### src/rtl/jtag_debug_mux_if.sv
// jtag_debug_mux_if: UJTAG user-DR signals plus the per-target debug TAP pins.
// master = UJTAG/target side that drives the bridge, slave = the bridge itself.
interface jtag_debug_mux_if #(
  parameter int NUM_TGT = 2
);
  logic [7:0]         uireg;
  logic               udrcap;
  logic               udrsh;
  logic               udrupd;
  logic               utdi;
  logic               utdo;
  logic [NUM_TGT-1:0] tgt_tck;
  logic [NUM_TGT-1:0] tgt_tms;
  logic [NUM_TGT-1:0] tgt_tdi;
  logic [NUM_TGT-1:0] tgt_trst;
  logic [NUM_TGT-1:0] tgt_tdo;

  modport master (
    output uireg, udrcap, udrsh, udrupd, utdi, tgt_tdo,
    input  utdo, tgt_tck, tgt_tms, tgt_tdi, tgt_trst
  );

  modport slave (
    input  uireg, udrcap, udrsh, udrupd, utdi, tgt_tdo,
    output utdo, tgt_tck, tgt_tms, tgt_tdi, tgt_trst
  );
endinterface

### src/rtl/jtag_debug_mux.sv
// jtag_debug_mux: tunnels TMS/TDI bit pairs from a UJTAG user DR scan to one of
// NUM_TGT debug TAPs, generating the target TCK at half the scan rate.
// Optional feature macro: JTAG_DEBUG_MUX_CTRL_EN adds the IR_CTRL register that
// drives per-target TRST; without it each TRST is a flop cleared after reset.
//
// state    | meaning
// ---------+-----------------------------------------------------------------
// ST_IDLE  | no pair in flight, target clocks low
// ST_TMS   | next shift bit is the TMS half of a pair
// ST_TDI   | next shift bit is TDI; apply TMS/TDI and drop target TCK
// ST_RISE  | raise target TCK, sample TDO; next bit (if any) is a new TMS
// ST_FLUSH | scan ended after a full pair; target TCK high, drop it next
module jtag_debug_mux #(
  parameter int         NUM_TGT      = 2,
  parameter logic [7:0] IR_CODE_BASE = 8'h55,
  parameter logic [7:0] IR_CTRL      = 8'h50
) (
  input logic             tck,
  input logic             trst,
  jtag_debug_mux_if.slave bus
);
  localparam int SEL_W = (NUM_TGT > 1) ? $clog2(NUM_TGT) : 1;

  typedef enum logic [2:0] {ST_IDLE, ST_TMS, ST_TDI, ST_RISE, ST_FLUSH} state_t;
  typedef enum logic [1:0] {MODE_IDLE, MODE_CHAN, MODE_CTRL} mode_t;

  state_t             state, state_nxt;
  mode_t              mode;
  logic [SEL_W-1:0]   sel;
  logic [SEL_W-1:0]   hit_sel;
  logic               hit_chan;
  logic               hit_ctrl;
  logic               grab_tms, do_pair, do_rise, do_fall;
  logic               tms_hold;
  logic               tdo_reg;
  logic               ctrl_tdo;
  logic [NUM_TGT-1:0] tck_q, tms_q, tdi_q;

  // Decode the current user IR into a channel hit or a control-register hit.
  always_comb begin
    hit_chan = 1'b0;
    hit_sel  = '0;
    for (int n = 0; n < NUM_TGT; n++) begin
      if (bus.uireg == IR_CODE_BASE + 8'(n)) begin
        hit_chan = 1'b1;
        hit_sel  = SEL_W'(n);
      end
    end
`ifdef JTAG_DEBUG_MUX_CTRL_EN
    hit_ctrl = (bus.uireg == IR_CTRL);
`else
    hit_ctrl = 1'b0;
`endif
  end

  // Latch the mode and selected channel at capture-DR.
  always_ff @(posedge tck or posedge trst) begin
    if (trst) begin
      mode <= MODE_IDLE;
      sel  <= '0;
    end else if (bus.udrcap) begin
      mode <= hit_chan ? MODE_CHAN : (hit_ctrl ? MODE_CTRL : MODE_IDLE);
      sel  <= hit_sel;
    end
  end

  // Pair FSM state register.
  always_ff @(posedge tck or posedge trst) begin
    if (trst) state <= ST_IDLE;
    else      state <= state_nxt;
  end

  // Pair FSM next state and datapath strobes.
  always_comb begin
    state_nxt = state;
    grab_tms  = 1'b0;
    do_pair   = 1'b0;
    do_rise   = 1'b0;
    do_fall   = 1'b0;
    if (bus.udrcap) begin
      state_nxt = hit_chan ? ST_TMS : ST_IDLE;
    end else begin
      case (state)
        ST_IDLE: state_nxt = ST_IDLE;
        ST_TMS: begin
          if (bus.udrsh) begin
            grab_tms  = 1'b1;
            state_nxt = ST_TDI;
          end else if (bus.udrupd) begin
            state_nxt = ST_IDLE;
          end
        end
        ST_TDI: begin
          if (bus.udrsh) begin
            do_pair   = 1'b1;
            state_nxt = ST_RISE;
          end else begin
            // lone TMS bit: only finish the previous pair's low phase
            do_fall   = 1'b1;
            state_nxt = ST_IDLE;
          end
        end
        ST_RISE: begin
          do_rise   = 1'b1;
          grab_tms  = bus.udrsh;
          state_nxt = bus.udrsh ? ST_TDI : ST_FLUSH;
        end
        ST_FLUSH: begin
          do_fall   = 1'b1;
          state_nxt = ST_IDLE;
        end
        default: state_nxt = ST_IDLE;
      endcase
    end
  end

  // Target pin registers, TMS holding flop and TDO sample.
  always_ff @(posedge tck or posedge trst) begin
    if (trst) begin
      tck_q    <= '0;
      tms_q    <= '1;
      tdi_q    <= '0;
      tms_hold <= 1'b0;
      tdo_reg  <= 1'b0;
    end else begin
      if (grab_tms) tms_hold <= bus.utdi;
      if (bus.udrcap) begin
        tck_q   <= '0;
        tdo_reg <= 1'b0;
      end else if (do_pair) begin
        tms_q[sel] <= tms_hold;
        tdi_q[sel] <= bus.utdi;
        tck_q[sel] <= 1'b0;
      end else if (do_rise) begin
        tck_q[sel] <= 1'b1;
        tdo_reg    <= bus.tgt_tdo[sel];
      end else if (do_fall) begin
        tck_q[sel] <= 1'b0;
      end
    end
  end

`ifdef JTAG_DEBUG_MUX_CTRL_EN
  logic [7:0]         ctrl_sr;
  logic [7:0]         ctrl_cap;
  logic [NUM_TGT-1:0] trst_mask;

  // Capture value: current mask zero-extended to the 8-bit register.
  always_comb begin
    ctrl_cap                = '0;
    ctrl_cap[NUM_TGT-1:0]   = trst_mask;
  end

  // Control register: capture, LSB-first shift, update into the TRST mask.
  always_ff @(posedge tck or posedge trst) begin
    if (trst) begin
      ctrl_sr   <= '0;
      trst_mask <= '1;
    end else begin
      if (bus.udrcap && hit_ctrl)
        ctrl_sr <= ctrl_cap;
      else if (mode == MODE_CTRL && bus.udrsh)
        ctrl_sr <= {bus.utdi, ctrl_sr[7:1]};
      if (mode == MODE_CTRL && bus.udrupd && !bus.udrcap)
        trst_mask <= ctrl_sr[NUM_TGT-1:0];
    end
  end

  assign ctrl_tdo     = ctrl_sr[0];
  assign bus.tgt_trst = trst_mask;
`else
  logic [NUM_TGT-1:0] trst_q;

  // Hold every target in reset until the first TCK after TRST releases.
  always_ff @(posedge tck or posedge trst) begin
    if (trst) trst_q <= '1;
    else      trst_q <= '0;
  end

  assign ctrl_tdo     = 1'b0;
  assign bus.tgt_trst = trst_q;
`endif

  assign bus.utdo    = (mode == MODE_CHAN) ? tdo_reg :
                       (mode == MODE_CTRL) ? ctrl_tdo : 1'b0;
  assign bus.tgt_tck = tck_q;
  assign bus.tgt_tms = tms_q;
  assign bus.tgt_tdi = tdi_q;
endmodule
### src/flat_wrapper.sv
// flat-port wrapper written by rule: the top's interface ports become plain ports
module jtag_debug_mux_flat 
#(
  parameter int         NUM_TGT      = 2,
  parameter logic [7:0] IR_CODE_BASE = 8'h55,
  parameter logic [7:0] IR_CTRL      = 8'h50
)
  (tck, trst, bus_uireg, bus_udrcap, bus_udrsh, bus_udrupd, bus_utdi, bus_tgt_tdo, bus_utdo, bus_tgt_tck, bus_tgt_tms, bus_tgt_tdi, bus_tgt_trst);
  jtag_debug_mux_if #(.NUM_TGT(NUM_TGT)) bus_i ();
  input logic tck;
  input logic trst;
  input wire logic [$bits(bus_i.uireg)-1:0] bus_uireg;
  input wire logic [$bits(bus_i.udrcap)-1:0] bus_udrcap;
  input wire logic [$bits(bus_i.udrsh)-1:0] bus_udrsh;
  input wire logic [$bits(bus_i.udrupd)-1:0] bus_udrupd;
  input wire logic [$bits(bus_i.utdi)-1:0] bus_utdi;
  input wire logic [$bits(bus_i.tgt_tdo)-1:0] bus_tgt_tdo;
  output wire logic [$bits(bus_i.utdo)-1:0] bus_utdo;
  output wire logic [$bits(bus_i.tgt_tck)-1:0] bus_tgt_tck;
  output wire logic [$bits(bus_i.tgt_tms)-1:0] bus_tgt_tms;
  output wire logic [$bits(bus_i.tgt_tdi)-1:0] bus_tgt_tdi;
  output wire logic [$bits(bus_i.tgt_trst)-1:0] bus_tgt_trst;
  assign bus_i.uireg = bus_uireg;
  assign bus_i.udrcap = bus_udrcap;
  assign bus_i.udrsh = bus_udrsh;
  assign bus_i.udrupd = bus_udrupd;
  assign bus_i.utdi = bus_utdi;
  assign bus_i.tgt_tdo = bus_tgt_tdo;
  assign bus_utdo = bus_i.utdo;
  assign bus_tgt_tck = bus_i.tgt_tck;
  assign bus_tgt_tms = bus_i.tgt_tms;
  assign bus_tgt_tdi = bus_i.tgt_tdi;
  assign bus_tgt_trst = bus_i.tgt_trst;
  jtag_debug_mux #(.NUM_TGT(NUM_TGT), .IR_CODE_BASE(IR_CODE_BASE), .IR_CTRL(IR_CTRL)) u_core (.tck(tck), .trst(trst), .bus(bus_i));
endmodule
### config.mk
export PLATFORM = asap7
export DESIGN_NAME = jtag_debug_mux_flat
export DESIGN_NICKNAME = d
export VERILOG_FILES = /design/src/rtl/jtag_debug_mux_if.sv /design/src/rtl/jtag_debug_mux.sv /design/src/flat_wrapper.sv
export SDC_FILE = /design/constraint.sdc
export NUM_CORES = 1
export LEC_CHECK = 0
export BUFFER_PORTS_ARGS = -buffer_cell BUFx2_ASAP7_75t_R
export CAP_MARGIN = 40
export CORE_MARGIN = 0.5
export CORE_UTILIZATION = 55
export CORNER = BC
export CTS_CLUSTER_SIZE = 8
export DETAILED_ROUTE_END_ITERATION = 10
export GPL_ROUTABILITY_DRIVEN = 1
export PLACE_DENSITY_LB_ADDON = 0.1
export SYNTH_ARGS = -nofsm -noshare
export SYNTH_HDL_FRONTEND = slang
export SYNTH_SLANG_ARGS = --single-unit
### constraint.sdc
# times in ps, capacitances in fF
create_clock -name tck -period 360 [get_ports tck]
set_input_delay 18 -clock tck [delete_from_list [all_inputs] [get_ports tck]]
set_output_delay 18 -clock tck [all_outputs]
set_load 2 [all_outputs]
Word-level counts from Yosys, hierarchy flattened

Cells that the tools add are included.

Order comparisons: 2
Equality and inequality tests: 9
Multiplexer cells: 35
Bitwise gates (word level): 4
Reductions and logical operators: 5

Operators by type and width:

| operator                                                    | number |
|---|---|
| 2-to-1 mux 1 bit                                            | 20 |
| equality test 8 x 7 -> 1 bit (second input constant)        | 2 |
| 2-to-1 mux 3 bit                                            | 4 |
| 2-to-1 mux 2 bit                                            | 5 |
| one-hot mux 3 bit (3 select lines)                          | 1 |
| equality test 3 x 2 -> 1 bit (second input constant)        | 2 |
| bitwise mux 2 bit                                           | 2 |
| != test 4 bit (second input constant)                       | 1 |
| one-hot mux 1 bit (2 select lines)                          | 2 |
| AND reduction 2 bit                                         | 2 |
| nonzero test 4 bit                                          | 1 |
| equality test 3 x 1 -> 1 bit (second input constant)        | 1 |
| equality test 3 bit (second input constant)                 | 1 |
| AND 2 bit                                                   | 1 |
| equality test 2 x 1 -> 1 bit (second input constant)        | 1 |
| less-than comparator 1 x 2 -> 1 bit (second input constant) | 1 |
| != test 2 bit (second input constant)                       | 1 |
| inverter 2 bit                                              | 1 |
| bitwise OR 2 bit                                            | 1 |
| nonzero test 2 bit                                          | 1 |
| demux 1 bit (select 1 bit)                                  | 1 |
| greater-or-equal comparator 1 bit (second input constant)   | 1 |
| logical AND 1 bit                                           | 1 |
| inverter 1 bit                                              | 1 |

Register bits after elaboration: 16
Bits of input ports: 16
Output and inout bits: 9

Longest topological paths before layout

Gate-level depths: netlist of run 1.

Depth after elaboration: 10
Depth in mapped cells: 5

Worst setup path after synthesis of run 1

Ideal clock, no wire load.

Path kind: register to register
Start: reg u_core.sel
End: reg u_core.tdo_reg
Library setup time: 5.9 ps
Arrival: 134.5 ps
Required time: 354.1 ps
Setup slack: 219.6 ps
Cell stages (with the launch flop): 6
Buffers on the path: 1
Period minus slack after synthesis: 140.4 ps
Path through: DFFASRHQNx1 BUFx6f AND2x4 AO21x1 OR4x1 OA211x2

Cells in the longest elaborated chain, start to end: 5

Ends and longest elaborated chain:

| what                                                 | line                  | RTL |
|---|---|---|
| from (decl)                                          | jtag_debug_mux.sv:29  | `logic [SEL_W-1:0] sel;` |
| from (signal assigned)                               | jtag_debug_mux.sv:63  | `sel <= hit_sel;` |
| 2-to-1 mux 1 bit (not written as such) (2 in series) | jtag_debug_mux.sv:136 | `tdo_reg <= bus.tgt_tdo[sel];` |
| 2-to-1 mux 1 bit                                     | jtag_debug_mux.sv:134 | `end else if (do_rise) begin` |
| 2-to-1 mux 1 bit                                     | jtag_debug_mux.sv:130 | `end else if (do_pair) begin` |
| 2-to-1 mux 1 bit                                     | jtag_debug_mux.sv:127 | `if (bus.udrcap) begin` |
| to (signal assigned)                                 | jtag_debug_mux.sv:136 |  |
| to (decl)                                            | jtag_debug_mux.sv:35  | `logic tdo_reg;` |

Every way passes these cells. The select of a mux whose other input is x is not followed.
A chain may end at the register's enable or synchronous reset.

Final worst setup path of run 1

Start: reg u_core.state[0]
End: reg u_core.tms_q[1] (netlist: u_core.bus.tgt_tms[1])

Cells in the longest elaborated chain, start to end: 4

Ends and longest elaborated chain:

| what                            | line                  | RTL |
|---|---|---|
| from (decl)                     | jtag_debug_mux.sv:27  | `state_t state, state_nxt;` |
| from (signal assigned)          | jtag_debug_mux.sv:70  | `else state <= state_nxt;` |
| equality test 3 x 2 -> 1 bit    | jtag_debug_mux.sv:83  | `case (state)` |
| 2-to-1 mux 1 bit                | jtag_debug_mux.sv:83  |  |
| 2-to-1 mux 1 bit                | jtag_debug_mux.sv:80  | `if (bus.udrcap) begin` |
| AND reduction 2 bit (no line)   | -                     |  |
| to (signal, indexed assignment) | jtag_debug_mux.sv:131 | `tms_q[sel] <= tms_hold;` |
| to (decl)                       | jtag_debug_mux.sv:37  | `logic [NUM_TGT-1:0] tck_q, tms_q, tdi_q;` |

Every way passes these cells.

==> reports/metrics.yaml, run 1 <==
run_status:
  outcome: "complete, no violations"
global_route:
  globalRoutem4Util: 0.02206
  global_route.usage.m3: 0.1695
  grt_pass1_wl_um: 313
  grt_max_degree: 15
  global_route.usage.total: 0.08753
  m2_usage: 0.1966
  grt_busiest_layer: "M2"
  overflow: 0
  vias_in_the_first_global_route: 768
final_layout:
  final_cell_mix: "29 x BUFx2, 17 x INVx1, 14 x DFFASRHQNx1, 14 x TIEHIx1"
  largest_register_ff_count: 3
  area_delta_synth_final_pct: 28.60
  layout.cell_area.non_filler_um2: 14.76
  layout.cells.most_common: "BUFx2"
  layout-drive-gt1-share: 0.3200
  nets: 142
  diodes: 0
  largest_register: "u_core.state"
  final_core_utilization: 0.7620
min_path:
  min_path_cells: 3
  hold_path.class: "in2reg"
  hold_start: "bus_uireg[0]"
cts:
  cts-buffers-inserted: 3
  cts_setup_buffers: 0
  post_cts.resized_instances: 0
  worst_skew_pair.late_latency_ps: 31
  clock_sink_count: 14
  cts_hold_buffers: 1
  clk_pin_slew_worst_paths_ps: 19
  cts_root_buffer: "BUFx2"
  tritoncts_clock_tree: "done"
  cts-root-to-sink-buffers: 2
  htree_num_levels: 1
route:
  aggregate_routed_wire_length_um: 188
  detailedRoute.firstPassIterationCount: 3
  wl_per_cell_um: 1.197
  antenna_violating_nets_post_route: 0
  vias: 885
  first_iter_violations: 9
  drc_violations_left: 0
  route.detailed.vias_per_inst: 5.637
sta:
  timing.final.crit_share: 0.4520
  report.final.hold_viol_count: 0
  post_layout_minimum_cycle_time_ps: 162.7
  worst_hold_slack_ps: 0.8496
  setup_violations: 0
  slew_viols_final: 0
  fin_tns_setup_ps: 0
  clock_tree_skew_after_final_layout_ps: 2.029
  max_slew.worst_pin.slew_ps: 90.11
  rsz0062_at_grt: "no"
  max-slew-margin-rel: 0.7184
  maximum_clock_frequency_mhz: 6146
synthesis:
  yosysSeqAreaShare: 0.4625
  synth_cells: 87
  ys_types: 26
  summed_instance_area_of_the_synthesized_netlist_um2: 11.47
  yosys_warnings: 1
  syn_area_per_cell_um2: 0.1319
  synth-seq-cells: 14
floorplan:
  design.portCount: 25
  die-height_um: 5.567
  core_region_area_um2: 19.36
  die-width_um: 5.567
  placement_rows: 16
  die_area_um2: 30.99
  effective_utilization_at_floorplan: 0.5926
critical_path:
  crit-reg2reg-launch: "u_core.state[0]$_DFFE_PP0P_"
  critPathCaptureType: "flip-flop"
  crit_path_top_delay_cell: "DFFASRHQNx1"
  list_of_cells_traversed_by_the_critical_path: "INVx1 -> OR3x1 -> OR3x1 -> AOI21x1"
  worst-r2r-cell-count: 4
  worst_path_most_repeated_cell: "OR3x1"
  timing.critical_path.slowest_cell_delay_ps: 64
  crit_fanout: 10
  worstSetupPathType: "reg2reg"
  worstSetupStartpoint: "u_core.state[0]$_DFFE_PP0P_"
  cp.arrival_ps: 181
  timing.critical_path.required_ps: 378
  startpoint_type: "flip-flop"
power_and_ir_drop:
  total_power_w: 0.0001003
  leakage_power_nw: 7.474
  irDropWorstVdd_uv: 2294
  powerDensity_nw_per_um2: 6796
placement:
  dpl.hpwl_um: 151.4
  place.gp.congestion: 0.5346
  post_dp_cell_area_um2: 14.22
  placement.io_buffers: 24
flow_run:
  cap_violations: 0
==> cell usage after synthesis <==
cell | instances | area [µm²]
DFFASRHQNx1 | 14 | 5.307
OAI21x1 | 2 | 0.2333
AND4x1 | 3 | 0.3062
TIEHIx1 | 1 | 0.04374
TIELOx1 | 1 | 0.04374
AND4x2 | 1 | 0.1166
NOR2x1 | 3 | 0.2624
OA211x2 | 2 | 0.2333
AOI21x1 | 4 | 0.4666
AND2x4 | 1 | 0.1458
OR3x1 | 4 | 0.3499
OR4x1 | 6 | 0.6124
AND2x2 | 1 | 0.08748
AO21x1 | 6 | 0.5249
INVx1 | 17 | 0.7436
INVx2 | 1 | 0.05832
BUFx6f | 1 | 0.1458
OR5x1 | 1 | 0.1166
BUFx4f | 1 | 0.1166
AND3x1 | 4 | 0.3499
OR2x2 | 2 | 0.1750
BUFx3 | 2 | 0.1750
BUFx2 | 1 | 0.07290
XNOR2x2 | 1 | 0.1604
NAND2x1 | 6 | 0.5249
OA21x2 | 1 | 0.1021
==> final timing paths <==
kind	slack [ps]	endpoint
max	197	u_core.bus.tgt_tms[1]$_DFFE_PP1P_
min	0.8	u_core.sel$_DFFE_PP0P_
max reg2reg	197	u_core.bus.tgt_tms[1]$_DFFE_PP1P_
min reg2reg	40	u_core.mode[0]$_DFFE_PP0P_
max in group asynchronous	316	u_core.bus.tgt_tms[1]$_DFFE_PP1P_
min in group asynchronous	3	u_core.state[1]$_DFFE_PP0P_
==> worst max-delay path: cells and delay by family (launching register included) <==
family                 cells  cell delay, ps
AO/OA/AOI/OAI              1              11
flip-flops                 1              64
AND/OR/NAND/NOR            2              56
buffers and inverters      1              18
==> final cells by class <==
| type | instances | area [µm²] |
|---|---|---|
| inverter | 18 | 0.8019 |
| tie | 15 | 0.6561 |
| fill | 107 | 4.607 |
| sequential | 14 | 5.307 |
| clock buffer | 4 | 0.3937 |
| multi-input combinational | 48 | 4.768 |
| timing repair buffer | 26 | 1.895 |
| tap | 32 | 0.9331 |
==> cell families after synthesis <==
kind of cell,after synthesis,synth area share
simple gates,32,0.2656
other cells,2,0.007624
flops,14,0.4625
compound gates,15,0.1360
buf+inv,23,0.1144
xor+xnor,1,0.01398
==> metrics by stage <==
step / worst slack [ps] / instances
after floorplan: 219.6 / 100
after global placement: 202.3 / 151
after detailed placement: 201.9 / 151
after CTS: 200.3 / 156
after global routing: 194.3 / 157
final: 197.3 / 157
==> metal layers <==
| layer | routed length (µm) | part of all wire |
|---|---|---|
| M5 | 5 | 0.027 |
| M2 | 65 | 0.35 |
| M4 | 20 | 0.11 |
| M7 | 0 | 0 |
| M6 | 0 | 0 |
| M3 | 96 | 0.51 |
==> power breakdown <==
part / switching (W) / internal, W / leakage [nW] / total [W]
clock: 0.0000190 / 0.0000237 / 0.283 / 0.0000427
sequential: 0.000000968 / 0.0000411 / 1.57 / 0.0000421
combinational: 0.00000808 / 0.00000743 / 5.62 / 0.0000155
Power figures use the tool's default switching activity.
==> inputs of run 2 (changes only) <==
Settings changed: CORE_UTILIZATION 55 to 46.
Clock period 360 ps to 130 ps, I/O delays scaled along.
==> reports/metrics.yaml, run 2 (same netlist as run 1, synthesis figures left out) <==
flow_run:
  cap_violations: 0  # unchanged
route:
  route.detailed.vias_per_inst: 5.369  # was 5.637
  routed-wl-m4_um: 22  # was 20 µm
  aggregate_routed_wire_length_um: 206  # was 188 µm
  antenna_violating_nets_post_route: 0  # unchanged
  drc_violations_left: 0  # unchanged
  wl_per_cell_um: 1.170  # was 1.197 µm
  first_iter_violations: 17  # was 9
  detailedRoute.firstPassIterationCount: 2  # was 3
  vias: 945  # was 885
  routed-wl-m3_um: 102  # was 96 µm
  wirelength_m2_um: 74  # was 65 µm
floorplan:
  die-width_um: 5.994  # was 5.567 µm
  die_area_um2: 35.93  # was 30.99 µm²
  placement_rows: 18  # was 16
  die-height_um: 5.994  # was 5.567 µm
  design.portCount: 25  # unchanged
  core_region_area_um2: 23.88  # was 19.36 µm²
  effective_utilization_at_floorplan: 0.4804  # was 0.5926
final_layout:
  nets: 158  # was 142
  largest_register_ff_count: 3  # unchanged
  layout.cells.most_common: "BUFx2"  # unchanged
  diodes: 0  # unchanged
  final_cell_mix: "33 x BUFx2, 15 x INVx1, 14 x DFFASRHQNx1, 14 x TIEHIx1, 11 x BUFx3"  # was 29 x BUFx2, 17 x INVx1, 14 x DFFASRHQNx1, 14 x TIEHIx1
  layout-drive-gt1-share: 0.4214  # was 0.3200
  area_delta_synth_final_pct: 41.30  # was 28.60%
  layout.cell_area.non_filler_um2: 16.21  # was 14.76 µm²
  largest_register: "u_core.state"  # unchanged
critical_path:
  rrSetupSlack_ps: -11  # was 197 ps
  critPathCaptureType: "flip-flop"  # unchanged
  worst_path_most_repeated_cell: "OR3x1"  # unchanged
  list_of_cells_traversed_by_the_critical_path: "INVx3 -> OR3x1 -> OR3x1 -> AOI21x1"  # was INVx1 -> OR3x1 -> OR3x1 -> AOI21x1
  crit_fanout: 4  # was 10
  timing.critical_path.slowest_cell_delay_ps: 56  # was 64 ps
  crit_path_top_delay_cell: "DFFASRHQNx1"  # unchanged
  startpoint_type: "flip-flop"  # unchanged
  cp.arrival_ps: 157  # was 181 ps
  worstSetupPathType: "reg2reg"  # unchanged
  timing.critical_path.required_ps: 147  # was 378 ps
min_path:
  hold_path.class: "in2reg"  # unchanged
sta:
  rsz0062_at_grt: "yes"  # was no
  post_layout_minimum_cycle_time_ps: 140.6  # was 162.7 ps
  max_slew.worst_pin.slew_ps: 95.60  # was 90.11 ps
  timing.final.crit_share: 1.082  # was 0.4520
  setup_slack_ps: -10.64  # was 197.3 ps
  report.final.hold_viol_count: 0  # unchanged
  max-slew-margin-rel: 0.7013  # was 0.7184
  worst_hold_slack_ps: 2.000  # was 0.8496 ps
  maximum_clock_frequency_mhz: 7110  # was 6146 MHz
  clock_tree_skew_after_final_layout_ps: 1.987  # was 2.029 ps
  slew_viols_final: 0  # unchanged
  setup_violations: 9  # was 0
run_status:
  violations_in_the_final_reports: "setup timing"
  outcome: "finished with violations"  # was complete, no violations
global_route:
  grt_max_degree: 15  # unchanged
  grt_pass1_wl_um: 349  # was 313 µm
  overflow: 0  # unchanged
  global_route.usage.total: 0.07727  # was 0.08753
  vias_in_the_first_global_route: 886  # was 768
cts:
  cts-buffers-inserted: 3  # unchanged
  clk_pin_slew_worst_paths_ps: 17  # was 19 ps
  cts-root-to-sink-buffers: 2  # unchanged
  tritoncts_clock_tree: "done"  # unchanged
  htree_num_levels: 1  # unchanged
  worst_skew_pair.late_latency_ps: 30  # was 31 ps
  cts_root_buffer: "BUFx2"  # unchanged
  clock_sink_count: 14  # unchanged
placement:
  place.gp.congestion: 0.5237  # was 0.5346
  placement.io_buffers: 24  # unchanged
  dpl.hpwl_um: 164.4  # was 151.4 µm
  post_dp_cell_area_um2: 15.40  # was 14.22 µm²
power_and_ir_drop:
  powerDensity_nw_per_um2: 14990  # was 6796 nW/µm²
  irDropWorstVdd_uv: 7191  # was 2294 µV
  leakage_power_nw: 9.327  # was 7.474 nW
==> run 2: area by class of cell <==
class	count	area, µm²
repair buffers	42	3.295
inverters	18	0.8456
flip-flops and latches	14	5.307
multi-input cells	48	4.841
clock buffers	3	0.2187
tie cells	15	0.6561
fillers	143	7.669
well taps	36	1.050
==> run 2: per-stage QoR <==
step	total power [W]	std cells	setup slack, ps	setup TNS (ps)	util
3_5_place_dp	0.0001631	166	-9.903	-65.76	0.6447
6_report	0.0002430	176	-10.64	-78.13	0.6789
5_1_grt	0.0002521	176	-13.13	-99.64	0.6789
3_3_place_gp	0.0001627	166	-8.595	-62.77	0.6447
4_1_cts	0.0002445	176	-10.19	-73.15	0.6764
2_1_floorplan	0.0001467	100	-9.326	-33.27	-
==> run 2: repair_timing <==
item / CTS / global route
resized for setup: 1 / 1
hold buffers: 6 / 0
endpoints found under the setup margin: 9 / 10
pin swaps: 11 / 6
setup buffers: 1 / 0
hold endpoints to repair: 15 / 0
==> run 2: routing by layer <==
| metal | part of all wire | GRT usage |
|---|---|---|
| M2 | 0.36 | 0.1780 |
| M3 | 0.50 | 0.1523 |
| M4 | 0.11 | 0.02663 |
| M5 | 0.029 | 0.02369 |
| M6 | 0 | 0 |
| M7 | 0 | 0 |
==> run 2: report_power, final <==
| group | internal (W) | leakage (nW) | switching [W] | total (W) |
|---|---|---|---|---|
| registers | 0.000114 | 1.57 | 0.00000248 | 0.000116 |
| logic | 0.0000237 | 7.63 | 0.0000238 | 0.0000475 |
| clock network | 0.0000313 | 0.130 | 0.0000477 | 0.0000791 |
| total | 0.000169 | 9.33 | 0.0000740 | 0.000243 |
==> run 2: worst paths after layout <==
path,startpoint,end,cells past startpoint
max,u_core.state[0]$_DFFE_PP0P_,u_core.bus.tgt_tdi[1]$_DFFE_PP0P_,4
min,bus_udrupd,u_core.state[0]$_DFFE_PP0P_,4
max reg2reg,u_core.state[0]$_DFFE_PP0P_,u_core.bus.tgt_tdi[1]$_DFFE_PP0P_,4
min reg2reg,u_core.bus.tgt_tdi[0]$_DFFE_PP0P_,u_core.bus.tgt_tdi[0]$_DFFE_PP0P_,1
max in group asynchronous,trst,u_core.bus.tgt_tms[1]$_DFFE_PP1P_,3
min in group asynchronous,trst,u_core.state[0]$_DFFE_PP0P_,3
==> run 2: worst max-delay path: cells and delay by family, from the launching register on <==
family          cells  cell delay (ps)
flops               1               56
compound gates      1               10
simple gates        2               51
buf+inv             1                9
==> inputs of run 3 (changes only) <==
Settings changed: CORE_UTILIZATION 46 to 35.
==> reports/metrics.yaml, run 3 (same netlist as run 1, synthesis figures left out) <==
run_status:
  outcome: "finished with violations"  # unchanged
  violations_in_the_final_reports: "setup timing"  # unchanged
cts:
  cts_setup_buffers: 0  # was 1
  cts-root-to-sink-buffers: 2  # unchanged
  worst_skew_pair.late_latency_ps: 31  # was 30 ps
  htree_num_levels: 1  # unchanged
  clock_sink_count: 14  # unchanged
  cts_root_buffer: "BUFx2"  # unchanged
  tritoncts_clock_tree: "done"  # unchanged
  clk_pin_slew_worst_paths_ps: 19  # was 17 ps
  cts-buffers-inserted: 3  # unchanged
power_and_ir_drop:
  total_power_w: 0.0002482  # was 0.0002430 W
  leakage_power_nw: 9.318  # was 9.327 nW
  powerDensity_nw_per_um2: 15040  # was 14990 nW/µm²
  irDropWorstVdd_uv: 6478  # was 7191 µV
route:
  route.detailed.vias_per_inst: 4.847  # was 5.369
  routed-wl-m4_um: 13  # was 22 µm
  detailedRoute.firstPassIterationCount: 2  # unchanged
  vias: 887  # was 945
  drc_violations_left: 0  # unchanged
  antenna_violating_nets_post_route: 0  # unchanged
  wl_per_cell_um: 1.186  # was 1.170 µm
  first_iter_violations: 13  # was 17
  wirelength_m2_um: 86  # was 74 µm
  aggregate_routed_wire_length_um: 217  # was 206 µm
  routed-wl-m3_um: 109  # was 102 µm
final_layout:
  layout.cells.most_common: "BUFx2"  # unchanged
  fillCellCount: 200  # was 143
  layout.cell_area.non_filler_um2: 16.50  # was 16.21 µm²
  nets: 159  # was 158
  final_core_utilization: 0.5134  # was 0.6789
  area_delta_synth_final_pct: 43.84  # was 41.30%
  largest_register_ff_count: 3  # unchanged
  multiInputGateArea_um2: 4.884  # was 4.841 µm²
  sequential_cell_area_um2: 5.307  # unchanged
  final_cell_mix: "35 x BUFx2, 14 x INVx1, 14 x DFFASRHQNx1, 14 x TIEHIx1, 10 x BUFx3"  # was 33 x BUFx2, 15 x INVx1, 14 x DFFASRHQNx1, 14 x TIEHIx1, 11 x BUFx3
  largest_register: "u_core.state"  # unchanged
  layout-drive-gt1-share: 0.4255  # was 0.4214
  diodes: 0  # unchanged
placement:
  place.gp.congestion: 0.4804  # was 0.5237
  placement.io_buffers: 24  # unchanged
  post_dp_cell_area_um2: 15.57  # was 15.40 µm²
  worst_slack_after_detailed_placement_ps: -11.70  # was -9.903 ps
  dpl.hpwl_um: 176.6  # was 164.4 µm
floorplan:
  placement_rows: 21  # was 18
  die-height_um: 6.725  # was 5.994 µm
  design.portCount: 25  # unchanged
  core_region_area_um2: 32.15  # was 23.88 µm²
  die-width_um: 6.725  # was 5.994 µm
  effective_utilization_at_floorplan: 0.3569  # was 0.4804
  die_area_um2: 45.23  # was 35.93 µm²
min_path:
  hold_path.class: "in2reg"  # unchanged
  min_path_cells: 4  # unchanged
sta:
  setup_violations: 8  # was 9
  maximum_clock_frequency_mhz: 7058  # was 7110 MHz
  post_layout_minimum_cycle_time_ps: 141.7  # was 140.6 ps
  setup_slack_ps: -11.69  # was -10.64 ps
  max_slew.worst_pin.slew_ps: 63.44  # was 95.60 ps
  clock_tree_skew_after_final_layout_ps: 1.989  # was 1.987 ps
  report.final.hold_viol_count: 0  # unchanged
  max-slew-margin-rel: 0.8017  # was 0.7013
  slew_viols_final: 0  # unchanged
  fin_tns_setup_ps: -70.78  # was -78.13 ps
  rsz0062_at_grt: "yes"  # unchanged
  timing.final.crit_share: 1.090  # was 1.082
critical_path:
  cp_num_cells: 4  # unchanged
  critPathCaptureType: "flip-flop"  # unchanged
  crit_path_top_delay_cell: "DFFASRHQNx1"  # unchanged
  worst-r2r-cell-count: 4  # unchanged
  worstSetupPathType: "reg2reg"  # unchanged
  timing.critical_path.max_delay_family: "flip-flops"  # unchanged
  list_of_cells_traversed_by_the_critical_path: "AND2x4 -> AO21x1 -> OR4x1 -> OA211x2"  # was INVx3 -> OR3x1 -> OR3x1 -> AOI21x1
  timing.critical_path.required_ps: 159  # was 147 ps
  timing.critical_path.slowest_cell_delay_ps: 55  # was 56 ps
  count_of_buffering_cells_on_the_critical_path_with_inverters_included: 0  # was 1
  crit_fanout: 4  # unchanged
  startpoint_type: "flip-flop"  # unchanged
  cp.arrival_ps: 171  # was 157 ps
global_route:
  vias_in_the_first_global_route: 901  # was 886
  global_route.usage.total: 0.06990  # was 0.07727
  grt_max_degree: 10  # was 15
  grt_pass1_wl_um: 379  # was 349 µm
  overflow: 0  # unchanged
flow_run:
  cap_violations: 0  # unchanged
run 3: what timing repair did:
action / 4_1_cts / 5_1_grt
resized for setup: 1 / 2
endpoints found under the setup margin: 8 / 9
pin swaps: 6 / 6
hold endpoints to repair: 12 / 0
hold buffers: 8 / 0
run 3: worst register-to-register path, stage by stage, from the launching register on:
cell	delay [ps]
DFFASRHQNx1	55
AND2x4	20
AO21x1	15
OR4x1	24
OA211x2	25
run 3: report_power, final:
group / internal [W] / switching, W
registers: 0.000114 / 0.00000248
clock network: 0.0000314 / 0.0000521
logic: 0.0000247 / 0.0000237
run 3: cell type report:
type / count / area share
sequential: 14 / 0.3216
multi-input combinational: 48 / 0.2959
timing repair buffer: 43 / 0.2032
tap: 42 / 0.07420
inverter: 18 / 0.05212
tie: 15 / 0.03975
clock buffer: 3 / 0.01325
run 3: final timing paths:
check / to / slack [ps] / startpoint
worst min register to register: u_core.bus.tgt_tms[0]$_DFFE_PP1P_ / 39 / u_core.bus.tgt_tms[0]$_DFFE_PP1P_
worst max register to register: u_core.tdo_reg$_DFFE_PP0P_ / -12 / u_core.sel$_DFFE_PP0P_
worst max-delay path: u_core.tdo_reg$_DFFE_PP0P_ / -12 / u_core.sel$_DFFE_PP0P_
min in group asynchronous: u_core.state[1]$_DFFE_PP0P_ / 11 / trst
worst min-delay path: u_core.state[0]$_DFFE_PP0P_ / 1 / bus_udrupd
max in group asynchronous: u_core.tms_hold$_DFFE_PP0P_ / 76 / trst
run 3: per-stage QoR:
step | instances | hold slack [ps]
after CTS | 183 | 0.3154
after detailed placement | 172 | 20.83
after global routing | 183 | 0.1309
final | 183 | 1.484
after floorplan | 100 | 10.34
after global placement | 172 | 20.36
run 3: layer usage:
layer | GRT usage | part of all wire | vias to the layer above
M1 | - | - | 377
M2 | 0.1531 | 0.40 | 456
M3 | 0.1403 | 0.50 | 42
M4 | 0.01848 | 0.060 | 12
M5 | 0.03197 | 0.037 | 0
M6 | 0 | 0 | 0
M7 | 0 | 0 | -
